This design was run with a modified .lib file in place of the original IHP SG13G2 PDK's. Gate delays, capacitances and power were changed (see the excerpt below), so these are not the results of the original IHP SG13G2. The PDK's .lef, .gds and wire RC files are unchanged.

<file path="src/rtl/key_conditioner_if.sv">
// Board-key bundle between the raw KEY pins and the conditioned outputs.
// The slave modport is the conditioner; the master modport drives the keys and observes results.
interface key_conditioner_if #(
  parameter int NUM_KEYS = 4
);
  logic [NUM_KEYS-1:0] key_n;
  logic [NUM_KEYS-1:0] key_level;
  logic [NUM_KEYS-1:0] key_press;
  logic [NUM_KEYS-1:0] key_release;
  logic                cpu_rst;

  // Level-style interface, no handshake: key_n is sampled every clock, outputs are
  // registered and valid on every cycle; press/release are one-cycle strobes.
  modport master (
    output key_n,
    input  key_level, key_press, key_release, cpu_rst
  );

  modport slave (
    input  key_n,
    output key_level, key_press, key_release, cpu_rst
  );
endinterface

</file>
<file path="src/rtl/key_conditioner.sv">
// Synchronises and debounces active-low push-buttons, emits press/release strobes and a
// reset request for the core. Define KEY_COND_RST_STRETCH_EN to stretch cpu_rst after key0/reset.
module key_conditioner #(
  parameter int NUM_KEYS        = 4,
  parameter int DEBOUNCE_CYCLES = 500000,
  parameter int CNT_WIDTH       = 20,
  parameter int RST_HOLD_CYCLES = 16
) (
  input  logic              clk,
  input  logic              rst,
  key_conditioner_if.slave  kif
);

  localparam logic [CNT_WIDTH-1:0] CNT_LAST = CNT_WIDTH'(DEBOUNCE_CYCLES - 1);
  localparam logic [CNT_WIDTH-1:0] CNT_ONE  = CNT_WIDTH'(1);

  logic [NUM_KEYS-1:0]  sync1_q;
  logic [NUM_KEYS-1:0]  samp_q;
  logic [NUM_KEYS-1:0]  level_q, level_d;
  logic [NUM_KEYS-1:0]  press_q, press_d;
  logic [NUM_KEYS-1:0]  release_q, release_d;
  logic [CNT_WIDTH-1:0] cnt_q [NUM_KEYS];
  logic [CNT_WIDTH-1:0] cnt_d [NUM_KEYS];
  logic                 cpu_rst_q, cpu_rst_d;

  // Two-flop synchroniser; inversion makes 1 mean pressed from here on.
  always_ff @(posedge clk or posedge rst) begin
    if (rst) begin
      sync1_q <= '0;
      samp_q  <= '0;
    end else begin
      sync1_q <= ~kif.key_n;
      samp_q  <= sync1_q;
    end
  end

  always_comb begin
    level_d   = level_q;
    press_d   = '0;
    release_d = '0;
    for (int i = 0; i < NUM_KEYS; i++) begin
      cnt_d[i] = '0;
      if (samp_q[i] != level_q[i]) begin
        if (cnt_q[i] == CNT_LAST) begin
          level_d[i]   = samp_q[i];
          press_d[i]   = samp_q[i];
          release_d[i] = level_q[i];
        end else begin
          cnt_d[i] = cnt_q[i] + CNT_ONE;
        end
      end
    end
  end

  always_ff @(posedge clk or posedge rst) begin
    if (rst) begin
      level_q   <= '0;
      press_q   <= '0;
      release_q <= '0;
      for (int i = 0; i < NUM_KEYS; i++) begin
        cnt_q[i] <= '0;
      end
    end else begin
      level_q   <= level_d;
      press_q   <= press_d;
      release_q <= release_d;
      for (int i = 0; i < NUM_KEYS; i++) begin
        cnt_q[i] <= cnt_d[i];
      end
    end
  end

`ifdef KEY_COND_RST_STRETCH_EN
  localparam int                HCNT_W   = $clog2(RST_HOLD_CYCLES + 1);
  localparam logic [HCNT_W-1:0] HOLD     = HCNT_W'(RST_HOLD_CYCLES);
  localparam logic [HCNT_W-1:0] HCNT_ONE = HCNT_W'(1);

  logic [HCNT_W-1:0] hcnt_q, hcnt_d;

  // cpu_rst follows the post-edge hold count so it drops exactly RST_HOLD_CYCLES edges
  // after reset release or after key_level[0] falls.
  always_comb begin
    hcnt_d = hcnt_q;
    if (level_q[0]) begin
      hcnt_d = HOLD;
    end else if (hcnt_q != '0) begin
      hcnt_d = hcnt_q - HCNT_ONE;
    end
    cpu_rst_d = level_q[0] | (hcnt_d != '0);
  end

  always_ff @(posedge clk or posedge rst) begin
    if (rst) begin
      hcnt_q <= HOLD;
    end else begin
      hcnt_q <= hcnt_d;
    end
  end
`else
  assign cpu_rst_d = level_q[0];
`endif

  always_ff @(posedge clk or posedge rst) begin
    if (rst) begin
      cpu_rst_q <= 1'b1;
    end else begin
      cpu_rst_q <= cpu_rst_d;
    end
  end

  assign kif.key_level   = level_q;
  assign kif.key_press   = press_q;
  assign kif.key_release = release_q;
  assign kif.cpu_rst     = cpu_rst_q;

endmodule

</file>
<file path="src/flat_wrapper.sv">
// flat-port wrapper written by rule: the top's interface ports become plain ports
module key_conditioner_flat 
#(
  parameter int NUM_KEYS        = 4,
  parameter int DEBOUNCE_CYCLES = 500000,
  parameter int CNT_WIDTH       = 20,
  parameter int RST_HOLD_CYCLES = 16
)
  (clk, rst, kif_key_n, kif_key_level, kif_key_press, kif_key_release, kif_cpu_rst);
  key_conditioner_if #(.NUM_KEYS(NUM_KEYS)) kif_i ();
  input  logic clk;
  input  logic rst;
  input wire logic [$bits(kif_i.key_n)-1:0] kif_key_n;
  output wire logic [$bits(kif_i.key_level)-1:0] kif_key_level;
  output wire logic [$bits(kif_i.key_press)-1:0] kif_key_press;
  output wire logic [$bits(kif_i.key_release)-1:0] kif_key_release;
  output wire logic [$bits(kif_i.cpu_rst)-1:0] kif_cpu_rst;
  assign kif_i.key_n = kif_key_n;
  assign kif_key_level = kif_i.key_level;
  assign kif_key_press = kif_i.key_press;
  assign kif_key_release = kif_i.key_release;
  assign kif_cpu_rst = kif_i.cpu_rst;
  key_conditioner #(.NUM_KEYS(NUM_KEYS), .DEBOUNCE_CYCLES(DEBOUNCE_CYCLES), .CNT_WIDTH(CNT_WIDTH), .RST_HOLD_CYCLES(RST_HOLD_CYCLES)) u_core (.clk(clk), .rst(rst), .kif(kif_i));
endmodule
</file>
<file path="config.mk">
export PLATFORM = ihp-sg13g2
export DESIGN_NAME = key_conditioner_flat
export DESIGN_NICKNAME = d
export VERILOG_FILES = /design/src/rtl/key_conditioner_if.sv /design/src/rtl/key_conditioner.sv /design/src/flat_wrapper.sv
export SDC_FILE = /design/constraint.sdc
export NUM_CORES = 1
export LEC_CHECK = 0
export BUFFER_PORTS_ARGS = -buffer_cell sg13g2_buf_1
export CORE_UTILIZATION = 40
export DETAILED_ROUTE_END_ITERATION = 7
export GPL_TIMING_DRIVEN = 0
export LIB_FILES = /design/modified/sg13g2_stdcell_typ_1p20V_25C.lib
export PLACE_DENSITY = 0.66
export SETUP_SLACK_MARGIN = 0.05
export SYNTH_ARGS = -nofsm -noshare
export SYNTH_HDL_FRONTEND = slang
export SYNTH_SLANG_ARGS = --single-unit
export TNS_END_PERCENT = 5
</file>
<file path="constraint.sdc">
create_clock -name clk -period 1.5 [get_ports clk]
set_input_delay 0.075 -clock clk [delete_from_list [all_inputs] [get_ports clk]]
set_output_delay 0.075 -clock clk [all_outputs]
set_load 0.01 [all_outputs]
</file>
<file path="ihp-sg13g2_excerpts/config.mk">
# From ihp-sg13g2/config.mk (excerpt)
# The design's config.mk overrides what is set with ?=.
export DONT_USE_CELLS += \
sg13g2_lgcp_1 \
sg13g2_sighold \
sg13g2_slgcp_1 \
sg13g2_dfrbp_2
export IO_PLACER_V ?= Metal2
export IO_PLACER_H ?= Metal3
export CORE_MARGIN ?= 17.5
export PLACE_DENSITY ?= 0.65
export MIN_ROUTING_LAYER    ?= Metal2
export MAX_ROUTING_LAYER    ?= Metal5
</file>
<file path="ihp-sg13g2_excerpts/tech.lef">
# From ihp-sg13g2/lef/sg13g2_tech.lef (excerpt)
LAYER Metal1
  TYPE ROUTING ;
  DIRECTION HORIZONTAL ;
  PITCH 0.42 ;
  WIDTH 0.16 ;
END Metal1
LAYER Metal2
  TYPE ROUTING ;
  DIRECTION VERTICAL ;
  PITCH 0.48 ;
  WIDTH 0.20 ;
END Metal2
LAYER Metal3
  TYPE ROUTING ;
  DIRECTION HORIZONTAL ;
  PITCH 0.42 ;
  WIDTH 0.20 ;
END Metal3
LAYER Metal4
  TYPE ROUTING ;
  DIRECTION VERTICAL ;
  PITCH 0.48 ;
  WIDTH 0.20 ;
END Metal4
LAYER Metal5
  TYPE ROUTING ;
  DIRECTION HORIZONTAL ;
  PITCH 0.42 ;
  WIDTH 0.20 ;
END Metal5
# From ihp-sg13g2/lef/sg13g2_stdcell.lef (excerpt)
SITE CoreSite
  CLASS CORE ;
  SIZE 0.48 BY 3.78 ;
END CoreSite
</file>
<file path="ihp-sg13g2_excerpts/setRC.tcl">
# From ihp-sg13g2/setRC.tcl (excerpt)
# kohm/um and pF/um, for estimates until the routed wires are extracted.
set_layer_rc -layer Metal2 -resistance 2.53519E-03 -capacitance 1.69121E-04
set_layer_rc -layer Metal3 -resistance 1.54329E-03 -capacitance 1.82832E-04
set_layer_rc -layer Metal4 -resistance 6.31424E-04 -capacitance 1.66454E-04
set_layer_rc -layer Metal5 -resistance 6.84051E-04 -capacitance 8.57431E-05
set_wire_rc -signal -resistance 2.07259E-03 -capacitance 1.73072E-04
set_wire_rc -clock -resistance 2.48603E-03 -capacitance 1.44812E-04
</file>
<file path="ihp-sg13g2_excerpts/modified/cells.lib">
/* modified .lib (not the original values) */
/* An excerpt, not the whole library; the values are the modified ones that the flow read. Cells:
   for some kinds of gate, the type with the most instances after synthesis of run 1. Some cells of
   the worst setup path after synthesis of run 1 are included. Delay tables are given for some arcs
   of that path, cut to the rows and columns near its slews and loads. Where several tables fit an
   arc's edges, the slowest sets its delay; tables that set no delay on this path are left out.
   Further tables are examples, with their first few index points only. Other cells, attributes and
   tables are omitted. */
/* /design/modified/sg13g2_stdcell_typ_1p20V_25C.lib (modified) */
library (sg13g2_stdcell_typ_1p20V_25C) {
  delay_model : table_lookup;
  capacitive_load_unit (1,pf);
  leakage_power_unit : "1pW";
  time_unit : "1ns";
  voltage_unit : "1V";
  nom_voltage : 1.2;
  power_lut_template (POWER_7x7ds1) {
    variable_1 : input_transition_time;
    variable_2 : total_output_net_capacitance;
  }
  lu_table_template (TIMING_DELAY_7x7ds1) {
    variable_1 : input_net_transition;
    variable_2 : total_output_net_capacitance;
  }
  power_lut_template (passive_POWER_7x1ds1) {
    variable_1 : input_transition_time;
  }
  cell (sg13g2_a21oi_1) {
    area : 9.072;
    cell_leakage_power : 139.662;
    pin (Y) {
      direction : "output";
      function : "!((A1*A2)+B1)";
      timing () {
        related_pin : "A1";
        timing_sense : negative_unate;
        timing_type : combinational;
        cell_rise (TIMING_DELAY_7x7ds1) {
          index_1 ("0.0186, 0.0966");
          index_2 ("0.001, 0.0234");
          values ( \
            "0.0267388, 0.101861", \
            "0.0414092, 0.120362" \
          );
        }
      }
    }
    pin (A1) {
      direction : "input";
      capacitance : 0.00352629;
    }
    pin (A2) {
      direction : "input";
      capacitance : 0.0035679;
    }
    pin (B1) {
      direction : "input";
      capacitance : 0.0033676;
    }
  }
  cell (sg13g2_and4_1) {
    area : 14.5152;
    cell_leakage_power : 165.581;
    pin (X) {
      direction : "output";
      function : "(A*B*C*D)";
      timing () {
        related_pin : "B";
        timing_sense : positive_unate;
        timing_type : combinational;
        cell_rise (TIMING_DELAY_7x7ds1) {
          index_1 ("0.0186, 0.0966");
          index_2 ("0.001, 0.0234, 0.039");
          values ( \
            "0.0969631, 0.160206, 0.19438", \
            "0.119355, 0.182814, 0.217347" \
          );
        }
      }
    }
    pin (A) {
      direction : "input";
      capacitance : 0.0030807;
    }
    pin (B) {
      direction : "input";
      capacitance : 0.00324453;
    }
    pin (C) {
      direction : "input";
      capacitance : 0.00323855;
    }
    pin (D) {
      direction : "input";
      capacitance : 0.00324889;
    }
  }
  cell (sg13g2_buf_1) {
    area : 7.2576;
    cell_leakage_power : 111.42;
    pin (X) {
      direction : "output";
      function : "A";
    }
    pin (A) {
      direction : "input";
      capacitance : 0.00215022;
    }
  }
  cell (sg13g2_buf_8) {
    area : 23.5872;
    pin (X) {
      direction : "output";
      function : "A";
      timing () {
        related_pin : "A";
        timing_sense : positive_unate;
        timing_type : combinational;
        cell_rise (TIMING_DELAY_7x7ds1) {
          index_1 ("0.0186, 0.0966");
          index_2 ("0.001, 0.1872");
          values ( \
            "0.0318461, 0.0733653", \
            "0.0533967, 0.0955861" \
          );
        }
      }
    }
    pin (A) {
      direction : "input";
      capacitance : 0.00813749;
    }
  }
  cell (sg13g2_dfrbpq_1) {
    area : 48.9888;
    cell_leakage_power : 796.405;
    pin (Q) {
      direction : "output";
      function : "IQ";
      timing () {
        related_pin : "CLK";
        timing_sense : non_unate;
        timing_type : rising_edge;
        cell_rise (TIMING_DELAY_7x7ds1) {
          index_1 ("0.0186, 0.0966, 0.174");
          index_2 ("0.001, 0.0234");
          values ( \
            "0.12036, 0.170598", \
            "0.14929, 0.199971", \
            "0.169055, 0.219643" \
          );
        }
      }
    }
    pin (CLK) {
      direction : "input";
      capacitance : 0.00310204;
      internal_power () {
        rise_power (passive_POWER_7x1ds1) {
          index_1 ("0.0186, 0.0966");
          values ( \
            "0.0121515, 0.0117266" \
          );
        }
      }
    }
    pin (D) {
      direction : "input";
      capacitance : 0.00158997;
    }
    pin (RESET_B) {
      direction : "input";
      capacitance : 0.00569706;
    }
    ff (IQ,IQN) {
      clear : "RESET_B'";
      clocked_on : "CLK";
      next_state : "D";
    }
  }
  cell (sg13g2_inv_1) {
    area : 5.4432;
    cell_leakage_power : 137.977;
    pin (Y) {
      direction : "output";
      function : "!(A)";
      timing () {
        related_pin : "A";
        timing_sense : negative_unate;
        timing_type : combinational;
        cell_rise (TIMING_DELAY_7x7ds1) {
          index_1 ("0.0186, 0.0966, 0.174");
          index_2 ("0.001, 0.0234, 0.039");
          values ( \
            "0.0113106, 0.0466933, 0.0704754", \
            "0.0219084, 0.0700585, 0.0947881", \
            "0.0272026, 0.0885665, 0.11618" \
          );
        }
      }
    }
    pin (A) {
      direction : "input";
      capacitance : 0.00349829;
    }
  }
  cell (sg13g2_mux2_1) {
    area : 18.144;
    cell_leakage_power : 300.534;
    pin (X) {
      direction : "output";
      function : "(!S*A0)+(S*A1)";
    }
    pin (A0) {
      direction : "input";
      capacitance : 0.00358691;
    }
    pin (A1) {
      direction : "input";
      capacitance : 0.00372115;
    }
    pin (S) {
      direction : "input";
      capacitance : 0.0065149;
    }
  }
  cell (sg13g2_mux2_2) {
    area : 19.9584;
    pin (X) {
      direction : "output";
      function : "(!S*A0)+(S*A1)";
      timing () {
        related_pin : "S";
        timing_sense : negative_unate;
        timing_type : combinational;
        when : "(A0 * !A1)";
        cell_fall (TIMING_DELAY_7x7ds1) {
          index_1 ("0.174, 0.3294");
          index_2 ("0.001, 0.0468, 0.078");
          values ( \
            "0.152383, 0.208226, 0.235211", \
            "0.174139, 0.229951, 0.2568" \
          );
        }
      }
    }
    pin (A0) {
      direction : "input";
      capacitance : 0.00357598;
    }
    pin (A1) {
      direction : "input";
      capacitance : 0.0037091;
    }
    pin (S) {
      direction : "input";
      capacitance : 0.00650441;
    }
  }
  cell (sg13g2_nand3_1) {
    area : 9.072;
    cell_leakage_power : 107.237;
    pin (Y) {
      direction : "output";
      function : "!(A*B*C)";
    }
    pin (A) {
      direction : "input";
      capacitance : 0.00325414;
    }
    pin (B) {
      direction : "input";
      capacitance : 0.00340072;
    }
    pin (C) {
      direction : "input";
      capacitance : 0.00336646;
    }
  }
  cell (sg13g2_nand4_1) {
    area : 10.8864;
    pin (Y) {
      direction : "output";
      function : "!(A*B*C*D)";
      timing () {
        related_pin : "C";
        timing_sense : negative_unate;
        timing_type : combinational;
        cell_fall (TIMING_DELAY_7x7ds1) {
          index_1 ("0.0186, 0.0966");
          index_2 ("0.001, 0.0234");
          values ( \
            "0.0657275, 0.213405", \
            "0.0870172, 0.238295" \
          );
        }
      }
    }
    pin (A) {
      direction : "input";
      capacitance : 0.00324426;
    }
    pin (B) {
      direction : "input";
      capacitance : 0.00340168;
    }
    pin (C) {
      direction : "input";
      capacitance : 0.00342285;
    }
    pin (D) {
      direction : "input";
      capacitance : 0.00338925;
    }
  }
  cell (sg13g2_nor2_1) {
    area : 7.2576;
    cell_leakage_power : 100.337;
    pin (Y) {
      direction : "output";
      function : "!(A+B)";
      internal_power () {
        related_pin : "B";
        rise_power (POWER_7x7ds1) {
          index_1 ("0.0186, 0.0966");
          index_2 ("0.001, 0.0234");
          values ( \
            "0.00169615, 0.0020134", \
            "0.00163281, 0.00182107" \
          );
        }
      }
    }
    pin (A) {
      direction : "input";
      capacitance : 0.00407451;
    }
    pin (B) {
      direction : "input";
      capacitance : 0.00391154;
    }
  }
  cell (sg13g2_nor3_2) {
    area : 16.3296;
    pin (Y) {
      direction : "output";
      function : "!(A+B+C)";
      timing () {
        related_pin : "A";
        timing_sense : negative_unate;
        timing_type : combinational;
        cell_rise (TIMING_DELAY_7x7ds1) {
          index_1 ("0.0966, 0.174, 0.3294");
          index_2 ("0.001, 0.0468, 0.078");
          values ( \
            "0.101533, 0.323002, 0.470462", \
            "0.117459, 0.346261, 0.493763", \
            "0.13753, 0.388199, 0.538104" \
          );
        }
      }
    }
    pin (A) {
      direction : "input";
      capacitance : 0.00771798;
    }
    pin (B) {
      direction : "input";
      capacitance : 0.00770741;
    }
    pin (C) {
      direction : "input";
      capacitance : 0.00746628;
    }
  }
  cell (sg13g2_o21ai_1) {
    area : 9.072;
    cell_leakage_power : 201.358;
    pin (Y) {
      direction : "output";
      function : "!((A1+A2)*B1)";
      timing () {
        related_pin : "A1";
        timing_sense : negative_unate;
        timing_type : combinational;
        cell_rise (TIMING_DELAY_7x7ds1) {
          index_1 ("0.0186, 0.0966");
          index_2 ("0.001, 0.0234");
          values ( \
            "0.0427786, 0.143121", \
            "0.0610229, 0.16386" \
          );
        }
      }
    }
    pin (A1) {
      direction : "input";
      capacitance : 0.00421444;
    }
    pin (A2) {
      direction : "input";
      capacitance : 0.00417575;
    }
    pin (B1) {
      direction : "input";
      capacitance : 0.00401204;
    }
  }
  cell (sg13g2_or3_1) {
    area : 12.7008;
    cell_leakage_power : 124.361;
    pin (X) {
      direction : "output";
      function : "(A+B+C)";
      timing () {
        related_pin : "A";
        timing_sense : positive_unate;
        timing_type : combinational;
        cell_rise (TIMING_DELAY_7x7ds1) {
          index_1 ("0.0186, 0.0966, 0.174");
          index_2 ("0.001, 0.0234");
          values ( \
            "0.0542274, 0.111045", \
            "0.0885713, 0.145721", \
            "0.111921, 0.169987" \
          );
        }
      }
    }
    pin (A) {
      direction : "input";
      capacitance : 0.00347627;
    }
    pin (B) {
      direction : "input";
      capacitance : 0.00338702;
    }
    pin (C) {
      direction : "input";
      capacitance : 0.00322013;
    }
  }
  cell (sg13g2_xnor2_1) {
    area : 14.5152;
    cell_leakage_power : 204.505;
    pin (Y) {
      direction : "output";
      function : "!(A^B)";
      timing () {
        related_pin : "A";
        timing_sense : non_unate;
        timing_type : combinational;
        cell_rise (TIMING_DELAY_7x7ds1) {
          index_1 ("0.0186, 0.0966, 0.174");
          index_2 ("0.001, 0.0234");
          values ( \
            "0.0369893, 0.126762", \
            "0.0557177, 0.148636", \
            "0.0673521, 0.16753" \
          );
        }
      }
      internal_power () {
        related_pin : "B";
        rise_power (POWER_7x7ds1) {
          index_1 ("0.0186, 0.0966");
          index_2 ("0.001, 0.0234, 0.039");
          values ( \
            "0.00525008, 0.00522826, 0.00510915", \
            "0.00502753, 0.00513158, 0.00510629" \
          );
        }
      }
    }
    pin (A) {
      direction : "input";
      capacitance : 0.00494718;
    }
    pin (B) {
      direction : "input";
      capacitance : 0.00447771;
    }
  }
}
</file>
Results with the modified .lib:
Word-level counts from Yosys, hierarchy flattened:

Index checks and enable logic that the tools add are counted.

* add/sub/neg operators: 4
* equality and inequality tests: 8
* mux-type cells: 24
* bitwise gates (word level): 1
* reductions and logical operators: 4

Operator list (count)
* $mux 20: 8
* $add 20x1->20 const B: 4
* $eq 20x19->1 const B: 4
* $mux 1: 16
* $reduce_and 2->1: 4
* $ne 1x1->1: 4
* $not 4->4: 1

* register bits after elaboration: 101
* bits of input ports: 6
* word-level logic and storage cells: 54

Longest topological paths before layout:

Gate-level depths: netlist of run 1.

* depth in word-level cells: 3
* depth in mapped cells: 7
* gate-level depth less buffers: 4

Worst setup path before layout of run 1:

No wires, ideal clock.

* path type: register -> register
* from: reg u_core.cnt_q[0] in the netlist's numbering
* to: reg u_core.level_q[3] (netlist: u_core.kif.key_level[3])
* library setup time: 0.092 ns
* arrival time: 0.958 ns
* data required time: 1.408 ns
* path slack: 0.450 ns
* cell stages (with the launch flop): 6
* period minus slack after synthesis: 1.050 ns
* cells stage by stage: dfrbpq_1 -> and4_1 -> buf_8 -> nand4_1 -> nor3_2 -> mux2_2

* word-level cells in the longest chain between the ends: 2

Ends and longest elaborated chain
* start: declaration: RTL line key_conditioner.sv:22 `logic [CNT_WIDTH-1:0] cnt_q [NUM_KEYS];`
* start signal: indexed assignment: RTL line key_conditioner.sv:68 `cnt_q[i] <= cnt_d[i];`
* $eq 20x19->1: RTL line key_conditioner.sv:44 `if (cnt_q[i] == CNT_LAST) begin`
* $reduce_and 2->1 (no line)
* end signal: assignment: RTL line key_conditioner.sv:64 `level_q <= level_d;`
* end: declaration: RTL line key_conditioner.sv:19 `logic [NUM_KEYS-1:0] level_q, level_d;`

No other way between the ends.
A chain may end at the register's enable or synchronous reset.

Use of the excerpt's cells after synthesis of run 1:

Instances and area
* dfrbpq_1: count 101, total area 4947.9 µm²
* nor2_1: count 54, total area 391.9 µm²
* buf_1: count 37, total area 268.5 µm²
* xnor2_1: count 30, total area 435.5 µm²
* inv_1: count 29, total area 157.9 µm²
* o21ai_1: count 27, total area 244.9 µm²
* nand3_1: count 23, total area 208.7 µm²
* a21oi_1: count 22, total area 199.6 µm²
* nand4_1: count 20, total area 217.7 µm²
* or3_1: count 19, total area 241.3 µm²
* and4_1: count 12, total area 174.2 µm²
* mux2_1: count 6, total area 108.9 µm²
* buf_8: count 2, total area 47.2 µm²
* mux2_2: count 1, total area 20.0 µm²
* nor3_2: count 1, total area 16.3 µm²
* other types (17): count 118, total area 1271.9 µm²
* all cells: count 502, total area 8952.2 µm²

Slew, load and delay along the worst setup path after synthesis of run 1:

No wires, ideal clock.

* path type: register -> register
* launch clock arrival: 0.0000 ns

Arc by arc
* dfrbpq_1: pins CLK -> Q, transitions rise -> rise, input slew 0.0000 ns, load 0.0188 pF, cell delay 0.1534 ns
* and4_1: pins B -> X, transitions rise -> rise, input slew 0.0659 ns, load 0.0083 pF, cell delay 0.1311 ns
* buf_8: pins A -> X, transitions rise -> rise, input slew 0.0450 ns, load 0.0292 pF, cell delay 0.0454 ns
* nand4_1: pins C -> Y, transitions rise -> fall, input slew 0.0166 ns, load 0.0152 pF, cell delay 0.1590 ns
* nor3_2: pins A -> Y, transitions fall -> rise, input slew 0.1662 ns, load 0.0380 pF, cell delay 0.2999 ns
* mux2_2: pins S -> X, transitions rise -> fall, input slew 0.2905 ns, load 0.0016 pF, cell delay 0.1694 ns

* arrival time: 0.9582 ns
* data required time: 1.4080 ns
* path slack: 0.4498 ns

Results with the modified .lib:
==> results of run 1 <==
## kinds of logic (layout without fill, tap and decap cells)
kind of cell           Yosys count  after routing  share of synthesized area
AO/OA/AOI/OAI                   55             55                     0.0592
XOR/XNOR                        49             49                     0.0794
multiplexers                     7              7                     0.0144
buffers and inverters           69            150                     0.0545
flip-flops                     101            101                      0.553
AND/OR/NAND/NOR                221            221                      0.240
## routing by layer
layer / vias to the layer above / wire length (µm) / global-route usage / part of all wire
Metal3: 90 / 5770 / 0.0861 / 0.43
Metal1: 1969 / - / - / -
Metal5: - / 0 / 0 / 0
Metal2: 1691 / 7240 / 0.146 / 0.54
Metal4: 0 / 330 / 0.000263 / 0.025
## synth_stat cells, drive strengths merged
cell,n
nor3,21
nand2b,3
or3,20
nand3,23
nor4,13
nand4,20
o21ai,27
and4,12
a21o,1
nand3b,3
and2,8
or4,4
a21oi,22
buf,40
a221oi,5
nor2b,8
and3,8
xor2,19
inv,29
nor2,54
nand2,22
dfrbpq,101
xnor2,30
mux2,7
or2,2
## registers in the layout (all words and copies together) (netlist names)
name,flops
u_core.cnt_q,80
u_core.kif.cpu_rst,1
u_core.kif.key_level,4
u_core.kif.key_press,4
u_core.kif.key_release,4
u_core.samp_q,4
u_core.sync1_q,4
## layout make-up
class / instances / area, µm² / area share
sequential: 101 / 4950 / 0.486
multi-input combinational: 332 / 3520 / 0.345
inverter: 29 / 158 / 0.0155
timing repair buffer: 53 / 421 / 0.0413
clock buffer: 17 / 749 / 0.0736
buffer: 40 / 330 / 0.0324
clock inverter: 11 / 59.9 / 0.00588
## where the power goes
| part | total [mW] | switching, mW | internal [mW] |
|---|---|---|---|
| Sequential | 4.08 | 0.0206 | 4.06 |
| Combinational | 0.114 | 0.0867 | 0.0267 |
| Clock | 1.95 | 0.841 | 1.11 |
## worst max-delay path: stages (launching register included)
cell and delay (ns):
dfrbpq_1 0.12, buf_1 0.07, nand4_1 0.09, buf_1 0.06
buf_1 0.09, nor4_2 0.30, nor2b_1 0.24, mux2_1 0.14
## cells in the final DEF (no fill, tap or decap), drive strengths merged, types with 12 or more instances in the layout
cell type  Yosys  layout
buf           40     106
dfrbpq       101     101
nor2          54      54
inv           29      40
xnor2         30      30
o21ai         27      27
nand3         23      23
a21oi         22      22
nand2         22      22
nor3          21      21
nand4         20      20
or3           20      20
xor2          19      19
nor4          13      13
and4          12      12
## how the worst max path moves through the flow
| stage | from | endpoint | slack [ns] | depth (start not counted) |
|---|---|---|---|---|
| 6_report | u_core.cnt_q[60] | u_core.cnt_q[79] | 0.31 | 7 |
| 5_1_grt | u_core.cnt_q[60] | u_core.cnt_q[79] | 0.21 | 7 |
| 4_1_cts | u_core.cnt_q[60] | u_core.cnt_q[79] | 0.30 | 7 |
| 3_5_place_dp | u_core.cnt_q[60] | u_core.cnt_q[79] | 0.31 | 7 |
| 3_3_place_gp | rst | u_core.cnt_q[10] | -0.17 | 2 |
| 2_1_floorplan | rst | u_core.cnt_q[0] | 0.23 | 1 |
## per-stage QoR
stage | cells | total power [mW]
floorplan | 502 | 4.17
global placement | 520 | 4.20
detailed placement | 551 | 4.21
CTS | 583 | 6.19
global route | 583 | 6.29
finish | 583 | 6.14
==> summary.md, run 1 <==
| Metric | Value |
|---|---|
| Crit end category | `flip-flop` |
| Sequential area share after synthesis | `0.553` |
| Max clock buf depth | `2` |
| Yosys warnings | `1` |
| Max frequency | `838 MHz` |
| Gpl congestion | `0.450` |
| Setup TNS | `0 ns` |
| Number of antenna diodes | `0` |
| Fin crit period | `1.19 ns` |
| Setup bufs post-CTS | `0` |
| Clock latency on the worst-skew pair | `0.16 ns` |
| Top-area cell type share of the netlist area | `0.553` |
| Ratio of final minimum period to clock period | `0.796` |
| Post-synthesis net count | `508` |
| First-pass GRT wire length | `22,700 µm` |
| HPWL Detailed | `9570 µm` |
| Worst-margin pin slew | `0.343 ns` |
| IO Port Bufs | `18` |
| Arrival time at the worst endpoint | `1.26 ns` |
| Vias post-DR | `3,750` |
| Fillcell total | `1,258` |
| Mapped Avg Cell Area | `17.8 µm²` |
| Yosys top cell by area | `dfrbpq_1` |
| Resized Gates After CTS | `0` |
| Nets | `580` |
| Clock sink count | `101` |
| FF-to-FF setup slack | `0.31 ns` |
| DIE HEIGHT | `185 µm` |
| Vias per cell | `6.43` |
| Max-fanout violation count | `1` |
| Violated checks | `fanout limit` |
| Slew Limit Headroom | `0.863` |
| Final core utilization | `0.463` |
| Hold Path Sink | `u_core.samp_q[3]` |
| Outcome | `complete, but fails checks` |
| Max Cap Viol | `0` |
| FF+latch count, synth | `101` |
| Starting Density | `0.407` |
| Global route overflow | `0` |
| Die area | `34,100 µm²` |
| Worst setup path category | `flip-flop to flip-flop` |
| Cell count of the worst reg-to-reg path | `7` |
| Critical path data required time | `1.56 ns` |
| Leak Pwr | `1500 nW` |
| Vias in the first global route | `3,806` |
| Number of buffers added to fix hold violations after cts | `4` |
| Mapped Cells | `502` |
| WL/cell | `22.9 µm` |
| Htree depth | `4` |
| RR Startpoint | `u_core.cnt_q[60]` |
| Tapcell count | `0` |
| Post-route ant nets | `0` |
| Clock-pin slew on the worst setup and hold paths | `0.02 ns` |
| RSZ-0062 raised after global routing | `no` |
| Startpoint types | `flip-flop` |
| Power per cell area | `603 nW/µm²` |
| Num CTS Buffers | `17` |
| Synth area leaders | `dfrbpq_1 55%, xnor2_1 4.9%, nor2_1 4.4%` |
| Post-Route WL | `13,300 µm` |
| Initial antenna violation count | `0` |
| Largest net degree at the start of global routing | `17` |
| RR Endpoint | `u_core.cnt_q[79]` |
| Share of cells above drive strength 1 | `0.0429` |
| Residual DRC | `0` |
| CTS tree | `done` |
| Design area | `10,200 µm²` |
| Synth cell types | `32` |
| I/O Pins | `19` |
| Hold path depth | `0` |
| Starting DRT DRC Count | `202` |
| # setup viols final | `0` |
| Post-DP Area | `9310 µm²` |
| Hold Path Class | `flip-flop to flip-flop` |
| Area growth, synth to finish | `13.7%` |
| Gr usage total | `0.0565` |
| Skew final | `0.00775 ns` |
| Die width | `185 µm` |
| Core area | `22,000 µm²` |
| Max FO, Critical Path | `8` |
| DR pass1 iterations | `4` |
| Hold slack | `0.139 ns` |
| Row cnt | `39` |
| Fin worst setup slack | `0.306 ns` |
| Peak VDD IR | `9.68 mV` |
| Root Driver | `buf_8` |
| Pre-CTS setup slack | `0.313 ns` |
| Hold path start | `u_core.sync1_q[3]` |
| Fin. max-slew vios | `0` |
| Final hold viol count | `0` |
| Synthesized area | `8950 µm²` |
Power figures use the tool's default switching activity.
==> run 2: changes to the inputs <==
Settings changed: PLACE_DENSITY 0.66 to 0.69.
Clock period 1.5 ns to 1.06 ns, I/O delays scaled along.
Results with the modified .lib:
==> run 2 against run 1 <==
Effect of this change:
- the run still ends with fanout limit unresolved
- final area grew 1.0%
- core utilization rose by 0.47 points
- setup slack got worse by 0.20 ns
- critical path depth unchanged
- global-route usage is 0.18 points lower
- clock skew grew 0.0057 ns
- sequential power up 41%
- power is 41% higher
- largest power group unchanged
==> summary.md, run 2 (synthesized netlist as in run 1, its figures left out) <==
| Metric | Value |
|---|---|
| Outcome | `complete, but fails checks (unchanged)` |
| Violated checks | `fanout limit (unchanged)` |
| First-pass GRT wire length | `22,100 µm (was 22,700 µm)` |
| Max FO, Critical Path | `5 (was 8)` |
| Vias per cell | `6.34 (was 6.43)` |
| Row cnt | `39 (unchanged)` |
| DR pass1 iterations | `4 (unchanged)` |
| Fillcell total | `1,257 (was 1,258)` |
| Area taken by multi-input logic gates | `3560 µm² (was 3520 µm²)` |
| Clock sink count | `101 (unchanged)` |
| Arrival time at the worst endpoint | `1.01 ns (was 1.26 ns)` |
| Setup TNS | `0 ns (unchanged)` |
| Starting DRT DRC Count | `184 (was 202)` |
| Hold Path Class | `primary input to asynchronous set/reset pin (was flip-flop to flip-flop)` |
| Power per cell area | `844 nW/µm² (was 603 nW/µm²)` |
| # setup viols final | `0 (unchanged)` |
| Fin. max-slew vios | `0 (unchanged)` |
| DIE HEIGHT | `185 µm (unchanged)` |
| Top delay family on crit path | `simple AND/OR/NAND/NOR gates (unchanged)` |
| Critical path data required time | `1.11 ns (was 1.56 ns)` |
| Die width | `185 µm (unchanged)` |
| Max clock buf depth | `2 (unchanged)` |
| Design area | `10,300 µm² (was 10,200 µm²)` |
| Hold slack | `0.133 ns (was 0.139 ns)` |
| DR WL Metal3 | `5530 µm (was 5770 µm)` |
| Metal2 Wirelength | `7320 µm (was 7240 µm)` |
| I/O Pins | `19 (unchanged)` |
| Residual DRC | `0 (unchanged)` |
| Area growth, synth to finish | `14.9% (was 13.7%)` |
| Largest net degree at the start of global routing | `17 (unchanged)` |
| Final cell count without fillers | `587 (was 583)` |
| Flop pwr share | `0.665 (was 0.664)` |
| Final hold viol count | `0 (unchanged)` |
| Starting Density | `0.407 (unchanged)` |
| Worst-margin pin slew | `0.197 ns (was 0.343 ns)` |
| Num CTS Buffers | `17 (unchanged)` |
| Sw power | `1.33 mW (was 0.949 mW)` |
| Reg area | `4950 µm² (about the same)` |
| CTS tree | `done (unchanged)` |
| Fin worst setup slack | `0.107 ns (was 0.306 ns)` |
| Clk pwr share | `0.317 (was 0.318)` |
| Ratio of final minimum period to clock period | `0.899 (was 0.796)` |
| Fin crit period | `0.953 ns (was 1.19 ns)` |
| Max-fanout violation count | `1 (unchanged)` |
| Number of antenna diodes | `0 (unchanged)` |
| Worst setup path category | `flip-flop to flip-flop (unchanged)` |
| Gr usage total | `0.0547 (was 0.0565)` |
| Gpl congestion | `0.450 (about the same)` |
| Slew Limit Headroom | `0.921 (was 0.863)` |
| Share of cells above drive strength 1 | `0.0784 (was 0.0429)` |
| Final core utilization | `0.467 (was 0.463)` |
| Skew final | `0.0135 ns (was 0.00775 ns)` |
| Tapcell count | `0 (unchanged)` |
| Die area | `34,100 µm² (unchanged)` |
| Metal4 WL | `363 µm (was 330 µm)` |
| Core area | `22,000 µm² (unchanged)` |
| Htree depth | `4 (unchanged)` |
| Initial antenna violation count | `0 (unchanged)` |
| Gate power share | `0.018 (about the same)` |
| Bufs and invs on worst path | `3 (unchanged)` |
| Clock-pin slew on the worst setup and hold paths | `0.02 ns (about the same)` |
| Most flops, register | `u_core.cnt_q (unchanged)` |
| Nets | `584 (was 580)` |
| Startpoint types | `flip-flop (unchanged)` |
| Pre-CTS setup slack | `-0.126 ns (was 0.313 ns)` |
| Int Power | `7.35 mW (was 5.19 mW)` |
| IO Port Bufs | `18 (unchanged)` |
| Peak VDD IR | `6.79 mV (was 9.68 mV)` |
| Vias in the first global route | `3,680 (was 3,806)` |
| Overall Power | `8.68 mW (was 6.14 mW)` |
| Clock latency on the worst-skew pair | `0.16 ns (about the same)` |
| Post-DP Area | `9300 µm² (was 9310 µm²)` |
| CP peak stage delay | `0.17 ns (was 0.30 ns)` |
| Inst Count DP | `550 (was 551)` |
| Most frequent cells in the layout | `99 x dfrbpq_1, 77 x buf_1, 54 x nor2_1, 39 x inv_1, 30 x xnor2_1 (was 101 x dfrbpq_1, 86 x buf_1, 54 x nor2_1, 40 x inv_1, 30 x xnor2_1)` |
| Max frequency | `1050 MHz (was 838 MHz)` |
| Vias post-DR | `3,723 (was 3,750)` |
| Max reg flops | `80 (unchanged)` |
| RSZ-0062 raised after global routing | `yes (was no)` |
| WL/cell | `22.5 µm (was 22.9 µm)` |
| Post-Route WL | `13,200 µm (was 13,300 µm)` |
| Max Cap Viol | `0 (unchanged)` |
| Switch share | `0.153 (was 0.154)` |
| Crit end category | `flip-flop (unchanged)` |
| Root Driver | `buf_8 (unchanged)` |
| Post-route ant nets | `0 (unchanged)` |
| Commonest non-fill, non-tap cell in the layout | `dfrbpq_1 (unchanged)` |
| Crit path max-delay cell type | `dfrbpq_1 (was nor4_2)` |
| Critical path cell sequence | `nand4_1 -> buf_1 -> nor4_2 -> buf_2 -> buf_2 -> mux2_1 -> nor4_2 (was buf_1 -> nand4_1 -> buf_1 -> buf_1 -> nor4_2 -> nor2b_1 -> mux2_1)` |
| HPWL Detailed | `9270 µm (was 9570 µm)` |
| Leak Pwr | `1500 nW (about the same)` |
| Global route overflow | `0 (unchanged)` |
==> run 2: final timing paths <==
kind	start	end	slack (ns)	depth (start not counted)
setup / recovery	u_core.cnt_q[69]	u_core.cnt_q[77]	0.11	7
setup reg to reg	u_core.cnt_q[69]	u_core.cnt_q[77]	0.11	7
hold / removal	rst	u_core.cnt_q[38]	0.13	3
min in group clk	u_core.sync1_q[1]	u_core.samp_q[1]	0.14	0
max in group asynchronous	rst	u_core.cnt_q[63]	0.66	5
hold reg to reg	u_core.sync1_q[1]	u_core.samp_q[1]	0.14	0
==> run 2: worst reg2reg max path, delay by kind of cell (launching register included) <==
| kind | cells | stage delay, ns |
|---|---|---|
| flip-flops | 1 | 0.17 |
| buffers and inverters | 3 | 0.20 |
| multiplexers | 1 | 0.12 |
| AND/OR/NAND/NOR | 3 | 0.37 |
==> run 2: metal layers <==
metal	vias up	GRT usage	share of wire
Metal5	-	0	0
Metal4	0	0.000922	0.027
Metal3	79	0.0832	0.42
Metal2	1685	0.141	0.55
Metal1	1959	-	-
==> run 2: repair_timing <==
item / in CTS / in global routing
gates cloned: 0 / 0
pin swaps: 2 / 6
gates resized for setup: 0 / 19
setup buffers: 3 / 2
hold endpoints to repair: 4 / 0
hold buffers: 4 / 0
setup endpoints to repair: 16 / 24
==> run 2: final cells by class <==
type                    count  share of cell area
flip-flops and latches    101               0.481
repair buffers             57              0.0459
multi-input cells         332               0.346
plain buffers              40              0.0328
inverters                  29              0.0155
clock inverters            11             0.00582
clock buffers              17              0.0729
==> run 2: power groups by stage <==
stage / clock, mW / sequential [mW] / combinational [mW]
3_3_place_gp: 0 / 5.80 / 0.133
2_1_floorplan: 0 / 5.79 / 0.101
5_1_grt: 2.94 / 5.77 / 0.180
4_1_cts: 2.81 / 5.77 / 0.160
6_report: 2.75 / 5.77 / 0.156
3_5_place_dp: 0 / 5.80 / 0.152
==> run 3: changes to the inputs <==
Settings changed: SKIP_LAST_GASP set to 1.
Clock period 1.06 ns to 0.8 ns, I/O delays scaled along.
Results with the modified .lib:
==> run 3 against run 2 <==
Effect of this change:
- the run ends with fanout limit, setup timing unresolved
- combinational power increased by 39%
- fmax grew 2.4%
- setup slack lost 0.24 ns
- power increased by 33%
- clock skew fell by 0.0042 ns
- die area unchanged
- wire length rose by 5.3%
- first-iteration DRC count increased by 5.4%
- sequential cell count is the same
- worst hold slack got worse by 0.012 ns
==> summary.md, run 3 (synthesized netlist as in run 1, its figures left out) <==
| Metric | Value |
|---|---|
| Outcome | `complete, but fails checks (unchanged)` |
| Violated checks | `fanout limit, setup timing (was fanout limit)` |
| Row cnt | `39 (unchanged)` |
| Nets | `611 (was 584)` |
| Fin worst setup slack | `-0.131 ns (was 0.107 ns)` |
| Clock latency on the worst-skew pair | `0.16 ns (about the same)` |
| Arrival time at the worst endpoint | `1.00 ns (was 1.01 ns)` |
| Starting DRT DRC Count | `194 (was 184)` |
| Area growth, synth to finish | `18.2% (was 14.9%)` |
| CTS tree | `done (unchanged)` |
| Slew Limit Headroom | `0.903 (was 0.921)` |
| RSZ-0062 raised after global routing | `yes (unchanged)` |
| Final hold viol count | `0 (unchanged)` |
| Tapcell count | `0 (unchanged)` |
| Most frequent CP cell | `buf_2` |
| Post-DP Area | `9300 µm² (unchanged)` |
| Die area | `34,100 µm² (unchanged)` |
| Fillcell total | `1,238 (was 1,257)` |
| CP peak stage delay | `0.15 ns (was 0.17 ns)` |
| # setup viols final | `62 (was 0)` |
| Leak Pwr | `1470 nW (was 1500 nW)` |
| Critical path cell sequence | `nand4_1 -> buf_2 -> buf_8 -> nor4_2 -> buf_2 -> buf_2 -> nor2b_2 -> mux2_1 (was nand4_1 -> buf_1 -> nor4_2 -> buf_2 -> buf_2 -> mux2_1 -> nor4_2)` |
| Design area | `10,600 µm² (was 10,300 µm²)` |
| Metal2 Wirelength | `7720 µm (was 7320 µm)` |
| Startpoint types | `flip-flop (unchanged)` |
| Setup TNS | `-2.67 ns (was 0 ns)` |
| HPWL Detailed | `9270 µm (unchanged)` |
| Starting Density | `0.407 (unchanged)` |
| Fin. max-slew vios | `0 (unchanged)` |
| Clock sink count | `101 (unchanged)` |
| Post-route ant nets | `0 (unchanged)` |
| DIE HEIGHT | `185 µm (unchanged)` |
| DR WL Metal3 | `5690 µm (was 5530 µm)` |
| Max clock buf depth | `2 (unchanged)` |
| Max FO, Critical Path | `3 (was 5)` |
| Residual DRC | `0 (unchanged)` |
| Bufs and invs on worst path | `4 (was 3)` |
| Initial antenna violation count | `0 (unchanged)` |
| Number of antenna diodes | `0 (unchanged)` |
| Most frequent cells in the layout | `92 x buf_1, 92 x dfrbpq_1, 53 x nor2_1, 39 x inv_1, 30 x xnor2_1 (was 99 x dfrbpq_1, 77 x buf_1, 54 x nor2_1, 39 x inv_1, 30 x xnor2_1)` |
| Max-fanout violation count | `1 (unchanged)` |
| Die width | `185 µm (unchanged)` |
| Gpl congestion | `0.450 (unchanged)` |
| Power per cell area | `1090 nW/µm² (was 844 nW/µm²)` |
| Htree depth | `4 (unchanged)` |
| Crit path max-delay cell type | `dfrbpq_1 (unchanged)` |
| Clock-pin slew on the worst setup and hold paths | `0.02 ns (about the same)` |
| Fin crit period | `0.931 ns (was 0.953 ns)` |
| Num CTS Buffers | `17 (unchanged)` |
| Reg area | `4960 µm² (was 4950 µm²)` |
| Metal4 WL | `503 µm (was 363 µm)` |
| Worst-margin pin slew | `0.244 ns (was 0.197 ns)` |
| Share of cells above drive strength 1 | `0.109 (was 0.0784)` |
| Vias per cell | `6.32 (was 6.34)` |
| Skew final | `0.00927 ns (was 0.0135 ns)` |
| I/O Pins | `19 (unchanged)` |
| WL/cell | `22.7 µm (was 22.5 µm)` |
| Root Driver | `buf_8 (unchanged)` |
| Area taken by multi-input logic gates | `3570 µm² (was 3560 µm²)` |
| Vias post-DR | `3,878 (was 3,723)` |
| Core area | `22,000 µm² (unchanged)` |
| Most flops, register | `u_core.cnt_q (unchanged)` |
| Max reg flops | `80 (unchanged)` |
| Top delay family on crit path | `simple AND/OR/NAND/NOR gates (unchanged)` |
| Crit end category | `flip-flop (unchanged)` |
| DR pass1 iterations | `4 (unchanged)` |
| Peak VDD IR | `8.33 mV (was 6.79 mV)` |
| Max frequency | `1070 MHz (was 1050 MHz)` |
| Global route overflow | `0 (unchanged)` |
| IO Port Bufs | `18 (unchanged)` |
| Ratio of final minimum period to clock period | `1.16 (was 0.899)` |
| Max Cap Viol | `0 (unchanged)` |
| Gr usage total | `0.0576 (was 0.0547)` |
| Hold Path Class | `primary input to asynchronous set/reset pin (unchanged)` |
| Vias in the first global route | `3,826 (was 3,680)` |
| Critical path data required time | `0.87 ns (was 1.11 ns)` |
| Worst setup path category | `flip-flop to flip-flop (unchanged)` |
| First-pass GRT wire length | `23,200 µm (was 22,100 µm)` |
| Largest net degree at the start of global routing | `17 (unchanged)` |
| Highest routed layer | `Metal4 (unchanged)` |
| Post-Route WL | `13,900 µm (was 13,200 µm)` |
run 3: changes by cell type in the layout (fill, tap and decap cells not counted), sizes merged:
cell | before | now
buf | 110 | 137
run 3: worst paths after layout:
path | start | end | slack (ns) | cells past startpoint
min in group clk | u_core.sync1_q[1] | u_core.samp_q[1] | 0.14 | 0
max reg2reg | u_core.cnt_q[63] | u_core.cnt_q[79] | -0.13 | 8
min reg2reg | u_core.sync1_q[1] | u_core.samp_q[1] | 0.14 | 0
max in group asynchronous | rst | u_core.cnt_q[63] | 0.40 | 5
min | rst | u_core.cnt_q[38] | 0.12 | 3
max | u_core.cnt_q[63] | u_core.cnt_q[79] | -0.13 | 8
run 3: metrics by stage:
stage | setup WS [ns] | utilization | instances | total power [mW] | hold WS (ns)
floorplan | -0.250 | - | 502 | 7.81 | 0.0750
global placement | -0.413 | 0.413 | 520 | 7.86 | 0.108
detailed placement | -0.386 | 0.423 | 550 | 7.88 | 0.108
CTS | -0.0872 | 0.477 | 609 | 11.6 | 0.117
global route | -0.190 | 0.481 | 614 | 11.8 | 0.133
finish | -0.131 | 0.481 | 614 | 11.5 | 0.121
run 3: layout make-up:
cell class,count,share of cell area
Sequential cell,101,0.469
Multi-Input combinational cell,332,0.337
Clock buffer,17,0.0708
Buffer,40,0.0338
Inverter,29,0.0151
Timing Repair Buffer,84,0.0681
Clock inverter,11,0.00566
run 3: repair_timing:
item,in CTS,in global routing
setup buffers,27,5
endpoints found under the hold margin,4,0
cloned,0,0
resized for setup,35,9
pin swaps,13,5
endpoints found under the setup margin,71,72
hold buffers,4,0
run 3: report_power, final:
| group | switching [mW] | internal (mW) |
|---|---|---|
| logic | 0.163 | 0.0535 |
| clock network | 1.56 | 2.08 |
| registers | 0.0364 | 7.61 |
run 3: layer usage:
layer / global-route usage / vias up
Metal5: 0 / -
Metal4: 0.00119 / 0
Metal3: 0.0857 / 108
Metal2: 0.151 / 1755
Metal1: - / 2015
run 3: worst register-to-register path, stage by stage (launching register included):
cell      delay, ns
dfrbpq_1       0.15
nand4_1        0.12
buf_2          0.07
buf_8          0.04
nor4_2         0.12
buf_2          0.06
buf_2          0.04
nor2b_2        0.12
mux2_1         0.12
